## src/rtl/pipe_rs_hs.sv

```systemverilog
// pipe_rs_hs: DEPTH-stage valid/ready register pipeline with a
// combinational ready chain, so empty stages absorb bubbles while the
// output is stalled. Synchronous active-high reset, synchronous flush.
//
// Ports:
//   clk       in   rising-edge clock
//   rst       in   synchronous active-high reset
//   flush     in   synchronous clear of every stage valid bit
//   in_valid  in   upstream beat present
//   in_data   in   upstream beat payload [WIDTH]
//   in_ready  out  a beat is accepted this cycle when in_valid is high
//   out_valid out  downstream beat present
//   out_data  out  downstream beat payload [WIDTH] (last stage register)
//   out_ready in   downstream accepts a beat this cycle
//   count     out  number of occupied stages (0..DEPTH), registered
module pipe_rs_hs #(
  parameter int unsigned      WIDTH    = 32,
  parameter int unsigned      DEPTH    = 2,
  parameter logic [WIDTH-1:0] RST_DATA = '0
) (
  input  logic                       clk,
  input  logic                       rst,
  input  logic                       flush,
  input  logic                       in_valid,
  input  logic [WIDTH-1:0]           in_data,
  output logic                       in_ready,
  output logic                       out_valid,
  output logic [WIDTH-1:0]           out_data,
  input  logic                       out_ready,
  output logic [$clog2(DEPTH+1)-1:0] count
);

  localparam int unsigned CW = $clog2(DEPTH + 1);

  logic [DEPTH-1:0] w_v;
  logic [WIDTH-1:0] w_d [DEPTH];
  logic [DEPTH-1:0] w_a;
  logic             w_in_hs;
  logic             w_out_hs;
  logic [CW-1:0]    r_count;

  // Ready chain a[k] = !v[k] || a[k+1], a[DEPTH] = out_ready, evaluated
  // as a running OR from the output end so no vector feeds back on itself.
  always_comb begin : ready_chain
    logic w_acc;
    w_a   = '0;
    w_acc = out_ready;
    for (int unsigned i = 0; i < DEPTH; i++) begin
      w_acc              = w_acc || !w_v[DEPTH-1-i];
      w_a[DEPTH-1-i]     = w_acc;
    end
  end

  assign in_ready  = w_a[0] && !flush && !rst;
  assign out_valid = w_v[DEPTH-1] && !flush;
  assign out_data  = w_d[DEPTH-1];
  assign w_in_hs   = in_valid && in_ready;
  assign w_out_hs  = out_valid && out_ready;

  for (genvar g = 0; g < DEPTH; g++) begin : g_stage
    logic             r_v;
    logic [WIDTH-1:0] r_d;
    logic             w_vin;
    logic [WIDTH-1:0] w_din;

    if (g == 0) begin : g_head
      assign w_vin = w_in_hs;
      assign w_din = in_data;
    end else begin : g_body
      assign w_vin = w_v[g-1];
      assign w_din = w_d[g-1];
    end

    // A bubble moving in clears valid but keeps the old payload.
    always_ff @(posedge clk) begin
      if (rst) begin
        r_v <= 1'b0;
        r_d <= RST_DATA;
      end else if (flush) begin
        r_v <= 1'b0;
      end else if (w_a[g]) begin
        r_v <= w_vin;
        if (w_vin) begin
          r_d <= w_din;
        end
      end
    end

    assign w_v[g] = r_v;
    assign w_d[g] = r_d;
  end

  always_ff @(posedge clk) begin
    if (rst || flush) begin
      r_count <= '0;
    end else if (w_in_hs && !w_out_hs) begin
      r_count <= r_count + CW'(1);
    end else if (!w_in_hs && w_out_hs) begin
      r_count <= r_count - CW'(1);
    end
  end

  assign count = r_count;

endmodule
```

## config.mk

```make
export PLATFORM = ihp-sg13g2
export DESIGN_NAME = pipe_rs_hs
export DESIGN_NICKNAME = d
export VERILOG_FILES = /design/src/rtl/pipe_rs_hs.sv
export SDC_FILE = /design/constraint.sdc
export NUM_CORES = 1
export LEC_CHECK = 0
export BUFFER_PORTS_ARGS = -buffer_cell sg13g2_buf_2
export CAP_MARGIN = 10
export CORE_MARGIN = 20
export CORE_UTILIZATION = 48
export DETAILED_ROUTE_END_ITERATION = 6
export HOLD_SLACK_MARGIN = 0.03
export PLACE_DENSITY = 0.77
export SYNTH_ARGS = -nofsm -noshare
export SYNTH_HDL_FRONTEND = slang
export SYNTH_SLANG_ARGS = --single-unit
```

## constraint.sdc

```tcl
create_clock -name clk -period 0.9 [get_ports clk]
set_input_delay 0.045 -clock clk [delete_from_list [all_inputs] [get_ports clk]]
set_output_delay 0.045 -clock clk [all_outputs]
set_load 0.02 [all_outputs]
```

## ihp-sg13g2_excerpts/config.mk

```make
# Some lines of ihp-sg13g2/config.mk
# The design's config.mk overrides what is set with ?=.
export DONT_USE_CELLS += \
sg13g2_lgcp_1 \
sg13g2_sighold \
sg13g2_slgcp_1 \
sg13g2_dfrbp_2
export MIN_ROUTING_LAYER    ?= Metal2
export MAX_ROUTING_LAYER    ?= Metal5
```

## ihp-sg13g2_excerpts/tech.lef

```lef
# Some lines of ihp-sg13g2/lef/sg13g2_tech.lef
LAYER Metal1
  TYPE ROUTING ;
  DIRECTION HORIZONTAL ;
  PITCH 0.42 ;
  WIDTH 0.16 ;
END Metal1
LAYER Metal2
  TYPE ROUTING ;
  DIRECTION VERTICAL ;
  PITCH 0.48 ;
  WIDTH 0.20 ;
END Metal2
LAYER Metal3
  TYPE ROUTING ;
  DIRECTION HORIZONTAL ;
  PITCH 0.42 ;
  WIDTH 0.20 ;
END Metal3
LAYER Metal4
  TYPE ROUTING ;
  DIRECTION VERTICAL ;
  PITCH 0.48 ;
  WIDTH 0.20 ;
END Metal4
LAYER Metal5
  TYPE ROUTING ;
  DIRECTION HORIZONTAL ;
  PITCH 0.42 ;
  WIDTH 0.20 ;
END Metal5
# Some lines of ihp-sg13g2/lef/sg13g2_stdcell.lef
SITE CoreSite
  CLASS CORE ;
  SIZE 0.48 BY 3.78 ;
END CoreSite
```

## ihp-sg13g2_excerpts/setRC.tcl

```tcl
# Some lines of ihp-sg13g2/setRC.tcl
# kohm/um and pF/um, for estimates until the routed wires are extracted.
set_layer_rc -layer Metal2 -resistance 2.53519E-03 -capacitance 1.69121E-04
set_layer_rc -layer Metal3 -resistance 1.54329E-03 -capacitance 1.82832E-04
set_layer_rc -layer Metal4 -resistance 6.31424E-04 -capacitance 1.66454E-04
set_layer_rc -layer Metal5 -resistance 6.84051E-04 -capacitance 8.57431E-05
set_wire_rc -signal -resistance 2.07259E-03 -capacitance 1.73072E-04
set_wire_rc -clock -resistance 2.48603E-03 -capacitance 1.44812E-04
```

## ihp-sg13g2_excerpts/cells.lib

```liberty
/* Excerpt of the cell library that the flow read, with its values unchanged. It holds, for a
   selection of cell families, the type with the most instances after synthesis of run 1. Some cells
   of the worst setup path after synthesis of run 1 are included. Some of that path's arcs have
   their delay table, with only the index points near the path's slews and loads. Where several
   tables fit an arc's edges, the slowest sets its delay; tables that set no delay on this path are
   left out. Other cells, attributes and tables are omitted. */
/* ihp-sg13g2/lib/sg13g2_stdcell_typ_1p20V_25C.lib */
library (sg13g2_stdcell_typ_1p20V_25C) {
  delay_model : table_lookup;
  capacitive_load_unit (1,pf);
  leakage_power_unit : "1pW";
  time_unit : "1ns";
  voltage_unit : "1V";
  input_threshold_pct_fall : 50;
  input_threshold_pct_rise : 50;
  nom_temperature : 25;
  nom_voltage : 1.2;
  output_threshold_pct_fall : 50;
  output_threshold_pct_rise : 50;
  slew_lower_threshold_pct_fall : 20;
  slew_lower_threshold_pct_rise : 20;
  slew_upper_threshold_pct_fall : 80;
  slew_upper_threshold_pct_rise : 80;
  operating_conditions (sg13g2_stdcell_typ_1p20V_25C) {
    process : 1;
    temperature : 25;
    voltage : 1.2;
  }
  lu_table_template (TIMING_DELAY_7x7ds1) {
    variable_1 : input_net_transition;
    variable_2 : total_output_net_capacitance;
  }
  cell (sg13g2_a21oi_1) {
    area : 9.072;
    cell_leakage_power : 114.477;
    pin (Y) {
      direction : "output";
      function : "!((A1*A2)+B1)";
      max_capacitance : 0.3;
    }
    pin (A1) {
      direction : "input";
      capacitance : 0.00301392;
      rise_capacitance : 0.00298592;
      fall_capacitance : 0.00304192;
    }
    pin (A2) {
      direction : "input";
      capacitance : 0.00304949;
      rise_capacitance : 0.00309582;
      fall_capacitance : 0.00300316;
    }
    pin (B1) {
      direction : "input";
      capacitance : 0.00287829;
      rise_capacitance : 0.0029488;
      fall_capacitance : 0.00280779;
    }
  }
  cell (sg13g2_a22oi_1) {
    area : 10.8486;
    pin (Y) {
      direction : "output";
      function : "!((A1*A2)+(B1*B2))";
      max_capacitance : 0.3;
      timing () {
        related_pin : "A1";
        timing_sense : negative_unate;
        timing_type : combinational;
        when : "(A2 * B1)";
        cell_rise (TIMING_DELAY_7x7ds1) {
          index_1 ("0.0186, 0.0966");
          index_2 ("0.001, 0.0234");
          values ( \
            "0.0540753, 0.18555", \
            "0.082028, 0.218856" \
          );
        }
      }
    }
    pin (A1) {
      direction : "input";
      capacitance : 0.00310361;
      rise_capacitance : 0.00308057;
      fall_capacitance : 0.00312665;
    }
    pin (A2) {
      direction : "input";
      capacitance : 0.00309569;
      rise_capacitance : 0.00314706;
      fall_capacitance : 0.00304433;
    }
    pin (B1) {
      direction : "input";
      capacitance : 0.00303787;
      rise_capacitance : 0.00317505;
      fall_capacitance : 0.0029007;
    }
    pin (B2) {
      direction : "input";
      capacitance : 0.00301539;
      rise_capacitance : 0.00307879;
      fall_capacitance : 0.002952;
    }
  }
  cell (sg13g2_buf_8) {
    area : 23.5872;
    pin (X) {
      direction : "output";
      function : "A";
      max_capacitance : 2.4;
      timing () {
        related_pin : "A";
        timing_sense : positive_unate;
        timing_type : combinational;
        cell_fall (TIMING_DELAY_7x7ds1) {
          index_1 ("0.0966, 0.174, 0.3294");
          index_2 ("0.001, 0.1872");
          values ( \
            "0.100198, 0.166951", \
            "0.124937, 0.193854", \
            "0.160674, 0.234479" \
          );
        }
      }
    }
    pin (A) {
      direction : "input";
      capacitance : 0.00856578;
      rise_capacitance : 0.00870885;
      fall_capacitance : 0.00842272;
    }
  }
  cell (sg13g2_dfrbpq_1) {
    area : 48.9888;
    cell_leakage_power : 510.516;
    pin (Q) {
      direction : "output";
      function : "IQ";
      max_capacitance : 0.3;
      timing () {
        related_pin : "CLK";
        timing_sense : non_unate;
        timing_type : rising_edge;
        cell_fall (TIMING_DELAY_7x7ds1) {
          index_1 ("0.0186, 0.0966");
          index_2 ("0.001, 0.0234, 0.039");
          values ( \
            "0.154285, 0.209118, 0.243731", \
            "0.191894, 0.246853, 0.281603" \
          );
        }
      }
    }
    pin (CLK) {
      direction : "input";
      capacitance : 0.00276968;
      rise_capacitance : 0.00296935;
      fall_capacitance : 0.00253673;
    }
    pin (D) {
      direction : "input";
      capacitance : 0.00141962;
      rise_capacitance : 0.00140953;
      fall_capacitance : 0.00142972;
    }
    pin (RESET_B) {
      direction : "input";
      capacitance : 0.00508666;
      rise_capacitance : 0.00509659;
      fall_capacitance : 0.00507838;
    }
    ff (IQ,IQN) {
      clear : "RESET_B'";
      clocked_on : "CLK";
      next_state : "D";
    }
  }
  cell (sg13g2_mux2_1) {
    area : 18.144;
    pin (X) {
      direction : "output";
      function : "(!S*A0)+(S*A1)";
      max_capacitance : 0.3;
      timing () {
        related_pin : "S";
        timing_sense : negative_unate;
        timing_type : combinational;
        when : "(A0 * !A1)";
        cell_fall (TIMING_DELAY_7x7ds1) {
          index_1 ("0.0186, 0.0966");
          index_2 ("0.001, 0.0234");
          values ( \
            "0.138607, 0.204684", \
            "0.171992, 0.237997" \
          );
        }
      }
    }
    pin (A0) {
      direction : "input";
      capacitance : 0.00278055;
      rise_capacitance : 0.00282301;
      fall_capacitance : 0.00273808;
    }
    pin (A1) {
      direction : "input";
      capacitance : 0.00288461;
      rise_capacitance : 0.0029269;
      fall_capacitance : 0.00284232;
    }
    pin (S) {
      direction : "input";
      capacitance : 0.00505031;
      rise_capacitance : 0.00509659;
      fall_capacitance : 0.00500403;
    }
  }
  cell (sg13g2_nand2_1) {
    area : 7.2576;
    cell_leakage_power : 81.2456;
    pin (Y) {
      direction : "output";
      function : "!(A*B)";
      max_capacitance : 0.3;
    }
    pin (A) {
      direction : "input";
      capacitance : 0.00288593;
      rise_capacitance : 0.00292764;
      fall_capacitance : 0.00284422;
    }
    pin (B) {
      direction : "input";
      capacitance : 0.00297812;
      rise_capacitance : 0.00309603;
      fall_capacitance : 0.0028602;
    }
  }
  cell (sg13g2_nand3_1) {
    area : 9.072;
    pin (Y) {
      direction : "output";
      function : "!(A*B*C)";
      max_capacitance : 0.3;
      timing () {
        related_pin : "B";
        timing_sense : negative_unate;
        timing_type : combinational;
        cell_fall (TIMING_DELAY_7x7ds1) {
          index_1 ("0.0186, 0.0966, 0.174");
          index_2 ("0.001, 0.0234");
          values ( \
            "0.0533148, 0.188643", \
            "0.0793009, 0.223065", \
            "0.0964369, 0.254611" \
          );
        }
      }
    }
    pin (A) {
      direction : "input";
      capacitance : 0.00287977;
      rise_capacitance : 0.00291574;
      fall_capacitance : 0.0028438;
    }
    pin (B) {
      direction : "input";
      capacitance : 0.00300949;
      rise_capacitance : 0.00311491;
      fall_capacitance : 0.00290407;
    }
    pin (C) {
      direction : "input";
      capacitance : 0.00297917;
      rise_capacitance : 0.00310025;
      fall_capacitance : 0.00285809;
    }
  }
}
```

# Yosys cells after proc, flatten, opt, wreduce, memory -nomap -nowiden
# Index checks and enable logic that the tools add are counted.
# classes
add_sub_neg	2
mux	2
bitwise	1
n_reduce_logical	20
# op_table
operator	n
1-bit logical AND	7
1-bit zero test	6
3-bit AND reduction	2
2-bit 2-to-1 mux	2
1-bit logical OR	3
2-bit by 1-bit adder with 2-bit output, second input constant	1
2-bit nonzero test	1
2-bit OR reduction	1
2-bit by 1-bit subtractor with 2-bit output, second input constant	1
1-bit NOT	1
# totals
register_bits	68
inputBits	37
output_inout_bits	36
word_cells	30

# Longest topological paths before layout
# Gate-level depths: netlist of run 1.
# logic_depth
ltp_word	10
mapped_depth	6
depth_no_buf	4

# Worst setup path after synthesis of run 1
# No wires, ideal clock.
# synth_path
kind	reg-to-reg
start	reg g_stage[1].r_v
end	reg r_count[1], in the netlist count[1]
setup_time_ps	122
t_arrival_ps	739
t_required_ps	778
slack_ps	40
stages_incl_launch_ff	6
n_path_buf	1
period_less_slack_ps	860
path_cell_list	dfrbpq_1 -> nand3b_1 -> nand3_1 -> buf_8 -> a22oi_1 -> mux2_1
# synth_via
elab_chain_len	9
elab_cells_between_ends	14
classes_between	1 x mux; 13 x reduce/logical
# synth_lines
item	line	text
from (decl)	61	logic r_v;
from (signal assigned)	82	r_v <= w_vin;
1-bit zero test	49	w_acc = w_acc || !w_v[DEPTH-1-i];
1-bit logical OR (2 in series)	49	
1-bit logical AND (2 in series)	54	assign in_ready = w_a[0] && !flush && !rst;
1-bit logical AND	57	assign w_in_hs = in_valid && in_ready;
1-bit zero test	98	end else if (!w_in_hs && w_out_hs) begin
1-bit logical AND	98	
2-bit nonzero test (no source line)	--	
to (signal assigned)	97	r_count <= r_count + CW'(1);
to (signal assigned)	99	r_count <= r_count - CW'(1);
to (decl)	40	logic [CW-1:0] r_count;
# Several ways; a longest one is shown, not always the timed one.
# A chain may end at the register's enable or synchronous reset.

# Worst setup path after layout of run 1
# layout_path
start	reg g_stage[1].r_v
end	reg g_stage[0].r_d[28]
# layout_via
elab_chain_len	7
# layout_lines
item	line	text
1-bit zero test (*)	49	
1-bit logical OR (*) (2 in series)	49	
1-bit logical AND (2 in series)	54	
1-bit logical AND	57	
3-bit AND reduction (no source line) (*)	--	
to (signal assigned)	84	r_d <= w_din;
to (decl)	62	logic [WIDTH-1:0] r_d;
# Mark *: on every way between the ends. The rest lies on a longest branch, timed or not.

# The excerpt's cells in the synthesized netlist of run 1
# synth_cells_by_type
lib_cell	n	area_um2
nand2_1	129	936.2
dfrbpq_1	68	3331.2
a21oi_1	66	598.8
buf_8	4	94.3
mux2_1	1	18.1
a22oi_1	1	10.8
nand3_1	1	9.1
types not in the excerpt (16)	38	359.3
all cells	308	5357.9

# Worst setup path after synthesis of run 1, arc by arc
# No wires, ideal clock.
# synth_path_start
kind	reg-to-reg
launch_clk_at_ns	0.0000
# synth_arcs
lib_cell	pins	edges	in_slew_ns	fanout	load_cap_pF	arc_delay_ns	t_out_ns
dfrbpq_1	CLK -> Q	rise -> fall	0.0000	4	0.0109	0.1695	0.1695
nand3b_1	C -> Y	fall -> rise	0.0428	5	0.0138	0.0804	0.2499
nand3_1	B -> Y	rise -> fall	0.0800	1	0.0084	0.1208	0.3707
buf_8	A -> X	fall -> fall	0.0978	7	0.0397	0.1145	0.4852
a22oi_1	A1 -> Y	fall -> rise	0.0328	1	0.0051	0.0834	0.5685
mux2_1	S -> X	rise -> fall	0.0890	1	0.0014	0.1700	0.7385
# synth_capture
t_arrival_ns	0.7385
t_required_ns	0.7783
slack_ns	0.0398

==> key figures, run 1 <==
Place
  – Total half-perimeter wirelength after legalization and detailed placement: around 8000 um
  – Placer Congestion: 0.5110
  – Cell area reported after detailed placement: a little under 0.007 mm^2
  – Total of buffers placed on input and output ports: a little over 70

Synthesis
  – Top cells by count, synth: sg13g2_nand2_1 (129), sg13g2_dfrbpq_1 (68), sg13g2_a21oi_1 (66)
  – Count of warnings emitted by yosys: 1
  – Synthesized area per cell: 17.40 um^2
  – Leading cell types by total area after synthesis: sg13g2_dfrbpq_1 (62%), sg13g2_nand2_1 (17%), sg13g2_a21oi_1 (11%)
  – Sequential-to-total area share from yosys stat: 0.6217
  – Top cell type by total area after synthesis: sg13g2_dfrbpq_1
  – Share of the synthesized area in the top cell type: 0.6217
  – Leading cell type by number of instances after synthesis: sg13g2_nand2_1
  – Register bit count reported by yosys: 68
  – Synthesized instance count: 308
  – Number of distinct library cells after synthesis: 23
  – Leading register cell type out of synthesis: sg13g2_dfrbpq_1
  – Netlist Area Pre-Place: 0.005358 mm^2

Drt
  – Antenna-violating nets left: 0
  – Vias per cell: roughly 5.2
  – Post-detailed-routing wire length: ~13000 um
  – Detailed-route via count: 2821
  – DRC: 0
  – Mean routed wirelength per cell: 24.36 um
  – 1st-pass router iterations: 4
  – Drt first-iter violations: 184

Timing
  – Max-fanout violation count: 1
  – Slew @ Worst Pin: around 250 ps
  – Number of failing setup endpoints in the final timing report: 64
  – Crit path setup slack, layout: -98.07 ps
  – Post-Route Skew: 3.600 ps
  – Max Clock Freq: 1002 MHz
  – Fin. Hold Viols: 0
  – Final critical delay including setup and external delays: 998.1 ps
  – Worst slew slack as a fraction of its limit: 0.8993
  – Sum of negative setup slack: -3047 ps
  – Fin. max-slew vios: 0
  – Final clock period utilization by the worst path: 1.109
  – RSZ-0062 raised after global routing: true

Run
  – MaxCap Viol Count: 0

Global route
  – Remaining global-route overflow: 0
  – Total routing usage reported by global routing: 0.07517
  – Number of global-route vias before repair: 2785
  – Global-route wire length before repair: ~18000 um
  – Initial antenna violation count: 0
  – Maximum number of pins on one net before global-route repair: 17

Floorplan
  – Die extent in x: 145.7 um
  – Effective utilization at floorplan: 0.4994
  – Core area: 0.01073 mm^2
  – DIE AREA: 0.02121 mm^2
  – Number of well-tap cells placed: 0
  – Number of placement rows: 27
  – Vertical die dimension: ~150 um
  – Total I/O pin count: 73

CTS
  – Htree depth: 4
  – Root buffer cell: sg13g2_buf_4
  – Number of buffers inserted during clock tree synthesis: 17
  – CTS tree: done
  – Later-pin clock latency in the skew report: 330 ps
  – Clock Sink Count: 68
  – Clock slew seen by the registers of the worst setup and hold paths: approximately 30 ps
  – Longest Clk Path Bufs: 2

Critical path
  – Cells along the critical path: nand3b_1 -> buf_1 -> nand3_1 -> buf_8 -> buf_2 -> buf_8 -> nand2_2 -> a21oi_2
  – Delay contributed by the slowest stage of the critical path: 200 ps
  – Required time at the worst-slack endpoint: 1110 ps
  – Critical Path End Type: flop
  – CP max-delay cell: sg13g2_dfrbpq_2
  – Critical-path maximum fanout: 7
  – Arrival time at the worst endpoint: ~1200 ps
  – Most repeated library cell on the critical path: sg13g2_buf_8
  – Element type at the critical path start: flop
  – Type of the setup path with the least slack: reg2reg

Min path
  – Path class of the lowest-slack min-delay path: in2reg

Power
  – Power density over the cells: 766.9 mW/mm^2
  – Total Power: slightly below 7 mW
  – Maximum vdd drop: 0.01126 V
  – Cell leakage power: slightly below 200 nW

Cells and area
  – Number of nets in the finished design: about 570
  – Area delta synth->final: 69.35%
  – Fill cell instance count of the final layout: 348
  – ANT cells: 0
  – Finished layout cell area: 0.009074 mm^2
  – Share of layout cells above drive strength 1: 0.5330

Status
  – Failing checks: fanout limit, setup timing
  – Run status: finished, violations left
## sequential cells by signal, indices dropped and copies added, names as in the netlist
register     flops
g_stage.r_d     32
out_data        32
count            2
g_stage.r_v      2
## logic make-up after synthesis
family,share of synthesized area
other cells,0.001355
mux,0.003386
simple gates,0.2045
compound gates,0.1138
buf+inv,0.04978
xor+xnor,0.005418
flops,0.6217
## through the flow
step / instances / hold slack (ps) / utilization / setup WS (ps)
floorplan: 375 / 145.4 / - / 39.75
global placement: 462 / 212.3 / 0.6279 / 1.476
detailed placement: 462 / 215.6 / 0.6279 / -59.78
CTS: 535 / 31.33 / 0.7553 / -73.39
global route: 546 / 59.55 / 0.8458 / -181.1
finish: 546 / 74.13 / 0.8458 / -98.07
## report_power, final
part           internal (mW)  switching [mW]  total [mW]
clock                   1.38           0.880        2.26
combinational          0.281           0.236       0.517
sequential              4.16          0.0280        4.18
total                   5.81            1.14        6.96
## path summary, 6_finish.rpt
kind             startpoint            endpoint  slack [ps]  cells after the start
max reg2reg  g_stage[1].r_v  g_stage[0].r_d[28]        -100                      8
max          g_stage[1].r_v  g_stage[0].r_d[28]        -100                      8
min                     rst            count[1]          70                      4
min reg2reg    out_data[22]        out_data[22]         290                      2
## per-layer routing
layer,wire (um),up-vias,part of all wire,track usage
Metal1,-,1454,-,-
Metal2,8057,1281,0.61,0.2138
Metal3,4728,86,0.36,0.1011
Metal4,517,0,0.039,0
Metal5,0,-,0,0
## critical path, delay by kind of cell (launching register included)
family,cells,cell delay (ps)
AOI/OAI and AO/OA,1,60
and+or+nand+nor,3,240
buffers and inverters,4,370
DFF,1,200
## repair_timing
| action | CTS | global route |
|---|---|---|
| resized for setup | 52 | 154 |
| pin swaps | 42 | 45 |
| setup buffers | 7 | 11 |
| endpoints found under the hold margin | 35 | 1 |
| hold buffers | 37 | 1 |
| endpoints found under the setup margin | 53 | 69 |
## cell usage in the layout, fill, tap and decap left out
cell	instances
sg13g2_buf_16	9
sg13g2_tiehi	68
sg13g2_mux2_1	1
sg13g2_xor2_1	1
sg13g2_dlygate4sd3_1	37
sg13g2_or2_1	1
sg13g2_and2_2	2
sg13g2_nor2b_2	1
sg13g2_nand3b_1	2
sg13g2_a21oi_1	5
sg13g2_and2_1	1
sg13g2_a21oi_2	61
sg13g2_nand3_1	1
sg13g2_buf_4	1
sg13g2_nor2_1	3
sg13g2_and3_1	1
sg13g2_inv_1	14
sg13g2_dfrbpq_1	66
sg13g2_and4_2	1
sg13g2_nor2_2	1
sg13g2_buf_2	78
sg13g2_a22oi_1	1
sg13g2_xnor2_1	1
sg13g2_nor2b_1	1
sg13g2_nand2b_2	1
sg13g2_nand2_2	99
sg13g2_buf_8	35
sg13g2_dfrbpq_2	2
sg13g2_buf_1	21
sg13g2_nand2_1	30
## cell type report
cell class | instances | area, um^2 | share of cell area
timing repair buffer | 164 | 2321 | 0.2557
clock buffer | 17 | 391.9 | 0.04319
inverter | 2 | 10.89 | 0.001200
tie | 68 | 493.5 | 0.05439
multi-input combinational | 215 | 2457 | 0.2707
sequential | 68 | 3335 | 0.3675
clock inverter | 12 | 65.32 | 0.007199
(Power assumes the default switching activity.)
==> run 2, diff against run 1 <==
GPL_TIMING_DRIVEN = 0   (was not set)
==> key figures, run 2 (same netlist as run 1, synthesis figures left out) <==
CTS
  – CTS tree: done (unchanged)
  – Clock Sink Count: 68 (unchanged)
  – Longest Clk Path Bufs: 2 (unchanged)
  – Clock slew seen by the registers of the worst setup and hold paths: 30 ps (about the same)
  – Later-pin clock latency in the skew report: 330 ps (about the same)
  – Number of buffers inserted during clock tree synthesis: 17 (unchanged)
  – Htree depth: 4 (unchanged)
  – Root buffer cell: sg13g2_buf_4 (unchanged)

Place
  – Placed instance count: 466 (was 462)
  – Total of buffers placed on input and output ports: 72 (unchanged)
  – Placer Congestion: 0.5111 (was 0.5110)
  – Total half-perimeter wirelength after legalization and detailed placement: 8386 um (was 7964 um)

Floorplan
  – DIE AREA: 0.02121 mm^2 (unchanged)
  – Total I/O pin count: 73 (unchanged)
  – Effective utilization at floorplan: 0.4994 (unchanged)
  – Core area: 0.01073 mm^2 (unchanged)
  – Number of placement rows: 27 (unchanged)
  – Die extent in x: 145.7 um (unchanged)
  – Vertical die dimension: 145.7 um (unchanged)
  – Number of well-tap cells placed: 0 (unchanged)

Critical path
  – Reg-to-reg endpoint: count[1] (was g_stage[0].r_d[28])
  – Type of the setup path with the least slack: reg2reg (unchanged)
  – Element type at the critical path start: flop (unchanged)
  – Critical Path Source: g_stage[0].r_v (was g_stage[1].r_v)
  – Arrival time at the worst endpoint: 1240 ps (was 1210 ps)
  – Worst Setup EP: count[1] (was g_stage[0].r_d[28])
  – Critical-path maximum fanout: 6 (was 7)
  – Launch point of the worst reg-to-reg path: g_stage[0].r_v (was g_stage[1].r_v)
  – Critical Path End Type: flop (unchanged)
  – Required time at the worst-slack endpoint: 1110 ps (about the same)
  – Cell count of the worst reg-to-reg path: 6 (was 8)
  – Worst R2R Setup Slack: -120 ps (was -100 ps)

Status
  – Run status: finished, violations left (unchanged)
  – Failing checks: fanout limit, setup timing (unchanged)

Timing
  – Crit path setup slack, layout: -121.9 ps (was -98.07 ps)
  – Final critical delay including setup and external delays: 1022 ps (was 998.1 ps)
  – Max-fanout violation count: 1 (unchanged)
  – Post-Route Skew: 4.554 ps (was 3.600 ps)
  – Fin. Hold Viols: 0 (unchanged)
  – RSZ-0062 raised after global routing: true (unchanged)
  – Final clock period utilization by the worst path: 1.135 (was 1.109)
  – Sum of negative setup slack: -4793 ps (was -3047 ps)
  – Max Clock Freq: 978.6 MHz (was 1002 MHz)
  – Worst slew slack as a fraction of its limit: 0.8803 (was 0.8993)
  – Slew @ Worst Pin: 300.2 ps (was 252.4 ps)
  – Fin. max-slew vios: 0 (unchanged)
  – Number of failing setup endpoints in the final timing report: 64 (unchanged)

Cells and area
  – Number of nets in the finished design: 584 (was 573)
  – Most used cells in the layout excluding fill and tap cells: sg13g2_nand2_2 (87), sg13g2_buf_2 (72), sg13g2_tiehi (68) (was sg13g2_nand2_2 (99), sg13g2_buf_2 (78), sg13g2_tiehi (68))
  – Area delta synth->final: 72.67% (was 69.35%)
  – Count of placed standard cells in the final layout, fillers left out: 557 (was 546)
  – Share of layout cells above drive strength 1: 0.4973 (was 0.5330)
  – Fill cell instance count of the final layout: 306 (was 348)
  – ANT cells: 0 (unchanged)
  – Leading cell type in the layout, fill and taps excluded: sg13g2_nand2_2 (unchanged)

Drt
  – 1st-pass router iterations: 4 (unchanged)
  – Vias per cell: 5.352 (was 5.167)
  – DRC: 0 (unchanged)
  – Antenna-violating nets left: 0 (unchanged)
  – Drt first-iter violations: 217 (was 184)
  – Detailed-route via count: 2981 (was 2821)
  – Mean routed wirelength per cell: 26.91 um (was 24.36 um)
  – Post-detailed-routing wire length: 14990 um (was 13300 um)

Global route
  – Remaining global-route overflow: 0 (unchanged)
  – Maximum number of pins on one net before global-route repair: 17 (unchanged)
  – Number of global-route vias before repair: 2895 (was 2785)
  – Global-route wire length before repair: 20020 um (was 17880 um)
  – Initial antenna violation count: 0 (unchanged)
  – Total routing usage reported by global routing: 0.08525 (was 0.07517)

Power
  – Maximum vdd drop: 0.01234 V (was 0.01126 V)
  – Total Power: 7.026 mW (was 6.959 mW)
  – Power density over the cells: 759.4 mW/mm^2 (was 766.9 mW/mm^2)
  – Cell leakage power: 197.4 nW (was 195.1 nW)

Min path
  – Hold path startpoint: out_ready (was rst)
  – Path class of the lowest-slack min-delay path: in2reg (unchanged)

Run
  – MaxCap Viol Count: 0 (unchanged)
[run 2: how the worst min path moves through the flow]
stage | to | slack [ps] | cells after the start
final | g_stage[1].r_v | 50 | 4
after global routing | g_stage[1].r_v | 40 | 4
after CTS | count[1] | 30 | 4
after detailed placement | g_stage[0].r_d[7] | 220 | 3
after global placement | g_stage[0].r_d[2] | 220 | 3
after floorplan | g_stage[0].r_v | 150 | 2
[run 2: final cells by class]
cell class | count | area, um^2 | area share
repair buffers | 154 | 2116 | 0.2287
multi-input cells | 215 | 2395 | 0.2589
flip-flops and latches | 68 | 3333 | 0.3603
plain buffers | 21 | 446.3 | 0.04824
inverters | 2 | 10.89 | 0.001177
clock buffers | 17 | 391.9 | 0.04236
tie cells | 68 | 493.5 | 0.05334
clock inverters | 12 | 65.32 | 0.007060
[run 2: critical path: stages, from the launching register on]
cell,delay (ps)
sg13g2_dfrbpq_1,190
sg13g2_nand3b_1,80
sg13g2_nand3_1,150
sg13g2_buf_8,130
sg13g2_buf_8,80
sg13g2_a22oi_1,100
sg13g2_mux2_1,180
[run 2: timing repair]
action,CTS,global route
hold buffers,36,1
resized for setup,150,79
pin swaps,72,43
cloned,0,0
endpoints found under the setup margin,57,65
hold endpoints to repair,35,1
setup buffers,17,9
[run 2: power by group]
part	switching, mW	internal [mW]
clock	0.892	1.38
sequential	0.0268	4.15
combinational	0.263	0.311
[run 2: metal layers]
layer | global-route usage | routed length [um] | vias to the layer above
Metal1 | - | - | 1475
Metal2 | 0.2396 | 8965 | 1414
Metal3 | 0.1169 | 5357 | 92
Metal4 | 0 | 663 | 0
Metal5 | 0 | 0 | -
[run 2: through the flow]
stage          hold slack (ps)  setup WS (ps)  instance area, um^2    util
2_1_floorplan            145.4          39.75                 5844       -
3_3_place_gp             215.9         -58.99                 6497  0.6056
3_5_place_dp             216.7         -255.6                 6635  0.6185
4_1_cts                  30.37         -83.80                 8709  0.8118
5_1_grt                  35.71         -192.0                 9252  0.8623
6_report                 51.79         -121.9                 9252  0.8623
==> run 3, diff against run 2 <==
ABC_AREA = 1   (was not set)
CORE_ASPECT_RATIO = 0.75   (was not set)
SKIP_LAST_GASP = 1   (was not set)
==> key figures, run 3 <==
Status
  – Run status: finished, violations left (unchanged)
  – Failing checks: fanout limit, setup timing (unchanged)

Place
  – Total of buffers placed on input and output ports: 72 (unchanged)
  – Total half-perimeter wirelength after legalization and detailed placement: 8870 um (was 8386 um)
  – Cell area reported after detailed placement: 0.006588 mm^2 (was 0.006635 mm^2)
  – Placer Congestion: 0.5412 (was 0.5111)

Synthesis
  – Register bit count reported by yosys: 68 (unchanged)
  – Share of the synthesized area in the top cell type: 0.6290 (was 0.6217)
  – Number of distinct library cells after synthesis: 15 (was 23)
  – Synthesized area per cell: 17.03 um^2 (was 17.40 um^2)
  – Top cell type by total area after synthesis: sg13g2_dfrbpq_1 (unchanged)
  – Leading register cell type out of synthesis: sg13g2_dfrbpq_1 (unchanged)
  – Leading cell type by number of instances after synthesis: sg13g2_inv_1 (was sg13g2_nand2_1)
  – Top cells by count, synth: sg13g2_inv_1 (72), sg13g2_a21oi_1 (68), sg13g2_dfrbpq_1 (68) (was sg13g2_nand2_1 (129), sg13g2_dfrbpq_1 (68), sg13g2_a21oi_1 (66))
  – Leading cell types by total area after synthesis: sg13g2_dfrbpq_1 (63%), sg13g2_a21oi_1 (12%), sg13g2_o21ai_1 (11%) (was sg13g2_dfrbpq_1 (62%), sg13g2_nand2_1 (17%), sg13g2_a21oi_1 (11%))
  – Netlist Area Pre-Place: 0.005296 mm^2 (was 0.005358 mm^2)
  – Sequential-to-total area share from yosys stat: 0.6290 (was 0.6217)
  – Synthesized instance count: 311 (was 308)
  – Count of warnings emitted by yosys: 1 (unchanged)

Cells and area
  – Finished layout cell area: 0.008575 mm^2 (was 0.009252 mm^2)
  – Most used cells in the layout excluding fill and tap cells: sg13g2_inv_1 (84), sg13g2_buf_2 (82), sg13g2_tiehi (68) (was sg13g2_nand2_2 (87), sg13g2_buf_2 (72), sg13g2_tiehi (68))
  – Area delta synth->final: 61.90% (was 72.67%)
  – Leading cell type in the layout, fill and taps excluded: sg13g2_inv_1 (was sg13g2_nand2_2)
  – ANT cells: 0 (unchanged)
  – Share of layout cells above drive strength 1: 0.2593 (was 0.4973)
  – Number of nets in the finished design: 590 (was 584)
  – Area used by multi-input combinational logic: 0.001426 mm^2 (was 0.002395 mm^2)
  – Post-Route Utilization: 0.8154 (was 0.8623)
  – Area occupied by registers: 0.003335 mm^2 (was 0.003333 mm^2)
  – Fill cell instance count of the final layout: 389 (was 306)

Timing
  – Fin. max-slew vios: 0 (unchanged)
  – Max Clock Freq: 946.3 MHz (was 978.6 MHz)
  – Max-fanout violation count: 1 (unchanged)
  – Number of failing setup endpoints in the final timing report: 65 (was 64)
  – Final critical delay including setup and external delays: 1057 ps (was 1022 ps)
  – RSZ-0062 raised after global routing: true (unchanged)
  – Final clock period utilization by the worst path: 1.174 (was 1.135)
  – Slew @ Worst Pin: 192.7 ps (was 300.2 ps)
  – Worst slew slack as a fraction of its limit: 0.9232 (was 0.8803)
  – Post-Route Skew: 3.930 ps (was 4.554 ps)
  – Fin. Hold Viols: 0 (unchanged)
  – Crit path setup slack, layout: -156.8 ps (was -121.9 ps)

Floorplan
  – Number of well-tap cells placed: 0 (unchanged)
  – DIE AREA: 0.02112 mm^2 (was 0.02121 mm^2)
  – Core area: 0.01052 mm^2 (was 0.01073 mm^2)
  – Effective utilization at floorplan: 0.5036 (was 0.4994)
  – Total I/O pin count: 73 (unchanged)
  – Die extent in x: 161.3 um (was 145.7 um)
  – Number of placement rows: 23 (was 27)
  – Vertical die dimension: 131.0 um (was 145.7 um)

Global route
  – Global-route wire length before repair: 20060 um (was 20020 um)
  – Total routing usage reported by global routing: 0.08411 (was 0.08525)
  – Maximum number of pins on one net before global-route repair: 17 (unchanged)
  – Remaining global-route overflow: 0 (unchanged)
  – Number of global-route vias before repair: 3050 (was 2895)
  – Initial antenna violation count: 0 (unchanged)

CTS
  – CTS tree: done (unchanged)
  – Clock Sink Count: 68 (unchanged)
  – Clock slew seen by the registers of the worst setup and hold paths: 30 ps (about the same)
  – Htree depth: 4 (unchanged)
  – Longest Clk Path Bufs: 2 (unchanged)
  – Root buffer cell: sg13g2_buf_4 (unchanged)
  – Number of buffers inserted during clock tree synthesis: 17 (unchanged)
  – Later-pin clock latency in the skew report: 330 ps (about the same)

Critical path
  – Type of the setup path with the least slack: reg2reg (unchanged)
  – Arrival time at the worst endpoint: 1250 ps (was 1240 ps)
  – Launch point of the worst reg-to-reg path: g_stage[0].r_v (unchanged)
  – Worst R2R Setup Slack: -160 ps (was -120 ps)
  – Reg-to-reg endpoint: g_stage[0].r_d[23] (was count[1])
  – Critical-path maximum fanout: 8 (was 6)
  – Most repeated library cell on the critical path: sg13g2_buf_16 (was sg13g2_buf_8)
  – Cells along the critical path: nand3_1 -> nand3_1 -> buf_4 -> buf_8 -> buf_16 -> buf_16 -> buf_16 -> o21ai_1 -> a21oi_1 (was nand3b_1 -> nand3_1 -> buf_8 -> buf_8 -> a22oi_1 -> mux2_1)
  – Cell count of the worst reg-to-reg path: 9 (was 6)
  – CP max-delay cell: sg13g2_dfrbpq_2 (was sg13g2_dfrbpq_1)
  – Element type at the critical path start: flop (unchanged)
  – Delay contributed by the slowest stage of the critical path: 190 ps (about the same)
  – Required time at the worst-slack endpoint: 1100 ps (was 1110 ps)
  – Critical Path End Type: flop (unchanged)

Drt
  – Vias per cell: 5.000 (was 5.352)
  – Routed wire length on Metal4: 341 um (was 663 um)
  – Metal3 layer wire length in the routed design: 5227 um (was 5357 um)
  – 1st-pass router iterations: 4 (unchanged)
  – Antenna-violating nets left: 0 (unchanged)
  – Post-detailed-routing wire length: 12840 um (was 14990 um)
  – Drt first-iter violations: 152 (was 217)
  – Total routed wire length on the Metal2 layer: 7271 um (was 8965 um)
  – DRC: 0 (unchanged)
  – Mean routed wirelength per cell: 22.80 um (was 26.91 um)
  – Detailed-route via count: 2815 (was 2981)

Power
  – Maximum vdd drop: 0.009226 V (was 0.01234 V)
  – Cell leakage power: 201.8 nW (was 197.4 nW)
  – Power density over the cells: 812.3 mW/mm^2 (was 759.4 mW/mm^2)

Run
  – MaxCap Viol Count: 0 (unchanged)

Min path
  – End point of the most critical hold path: count[1] (was g_stage[1].r_v)
  – Hold path startpoint: in_valid (was out_ready)
  – WHS Path Cells: 6 (was 4)
  – Path class of the lowest-slack min-delay path: in2reg (unchanged)
==> run 3: cell type report <==
cell class	count	area share
flip-flops and latches	68	0.3889
repair buffers	158	0.2461
multi-input cells	150	0.1663
tie cells	68	0.05755
clock buffers	17	0.04570
inverters	72	0.04570
plain buffers	18	0.04211
clock inverters	12	0.007617
==> run 3: worst max path at each step <==
stage                         end  cells after the start            from  slack [ps]
2_1_floorplan  g_stage[0].r_d[10]                      6  g_stage[1].r_v          70
3_3_place_gp   g_stage[0].r_d[19]                      5  g_stage[1].r_v         -60
3_5_place_dp   g_stage[0].r_d[21]                      8  g_stage[1].r_v        -560
4_1_cts        g_stage[0].r_d[21]                      8  g_stage[0].r_v        -140
5_1_grt        g_stage[0].r_d[23]                      9  g_stage[1].r_v        -210
6_report       g_stage[0].r_d[23]                      9  g_stage[0].r_v        -160
==> run 3: where the power goes <==
group          internal, mW  switching, mW
sequential             4.20         0.0302
clock                  1.38          0.849
combinational         0.266          0.240
total                  5.85           1.12
==> run 3: layer usage <==
layer | track usage | share of wire | up-vias
Metal5 | 0 | 0 | -
Metal4 | 0.002356 | 0.027 | 0
Metal3 | 0.1271 | 0.41 | 63
Metal2 | 0.2181 | 0.57 | 1262
Metal1 | - | - | 1490
==> run 3: kinds of logic after synthesis <==
group,Yosys count,synth area share
AOI/OAI and AO/OA,132,0.2261
buffers and inverters,92,0.1134
DFF,68,0.6290
and+or+nand+nor,17,0.02741
xor gates and xnor gates,1,0.002741
other,1,0.001370
==> run 3: through the flow <==
step | total power, mW | setup slack [ps] | setup TNS [ps] | instances | hold slack, ps
global route | 7.177 | -212.5 | -9936 | 563 | 112.3
detailed placement | 4.577 | -557.3 | -25110 | 471 | 257.9
finish | 6.966 | -156.8 | -6309 | 563 | 103.2
CTS | 6.967 | -137.7 | -4319 | 563 | 84.70
global placement | 4.547 | -63.19 | -2111 | 450 | 251.3
floorplan | 4.439 | 69.33 | 0 | 378 | 145.8
==> run 3: critical path, delay by kind of cell, from the launching register on <==
| family | cells | cell delay [ps] |
|---|---|---|
| and+or+nand+nor | 2 | 190 |
| buffers and inverters | 5 | 380 |
| DFF | 1 | 190 |
| AOI/OAI and AO/OA | 2 | 170 |
==> run 3: what timing repair did <==
action                     4_1_cts  5_1_grt
gates resized for setup         74       20
pin swaps                       15       13
setup buffers                   31        8
hold buffers                    34        0
setup endpoints to repair       68       70
hold endpoints to repair        36        0
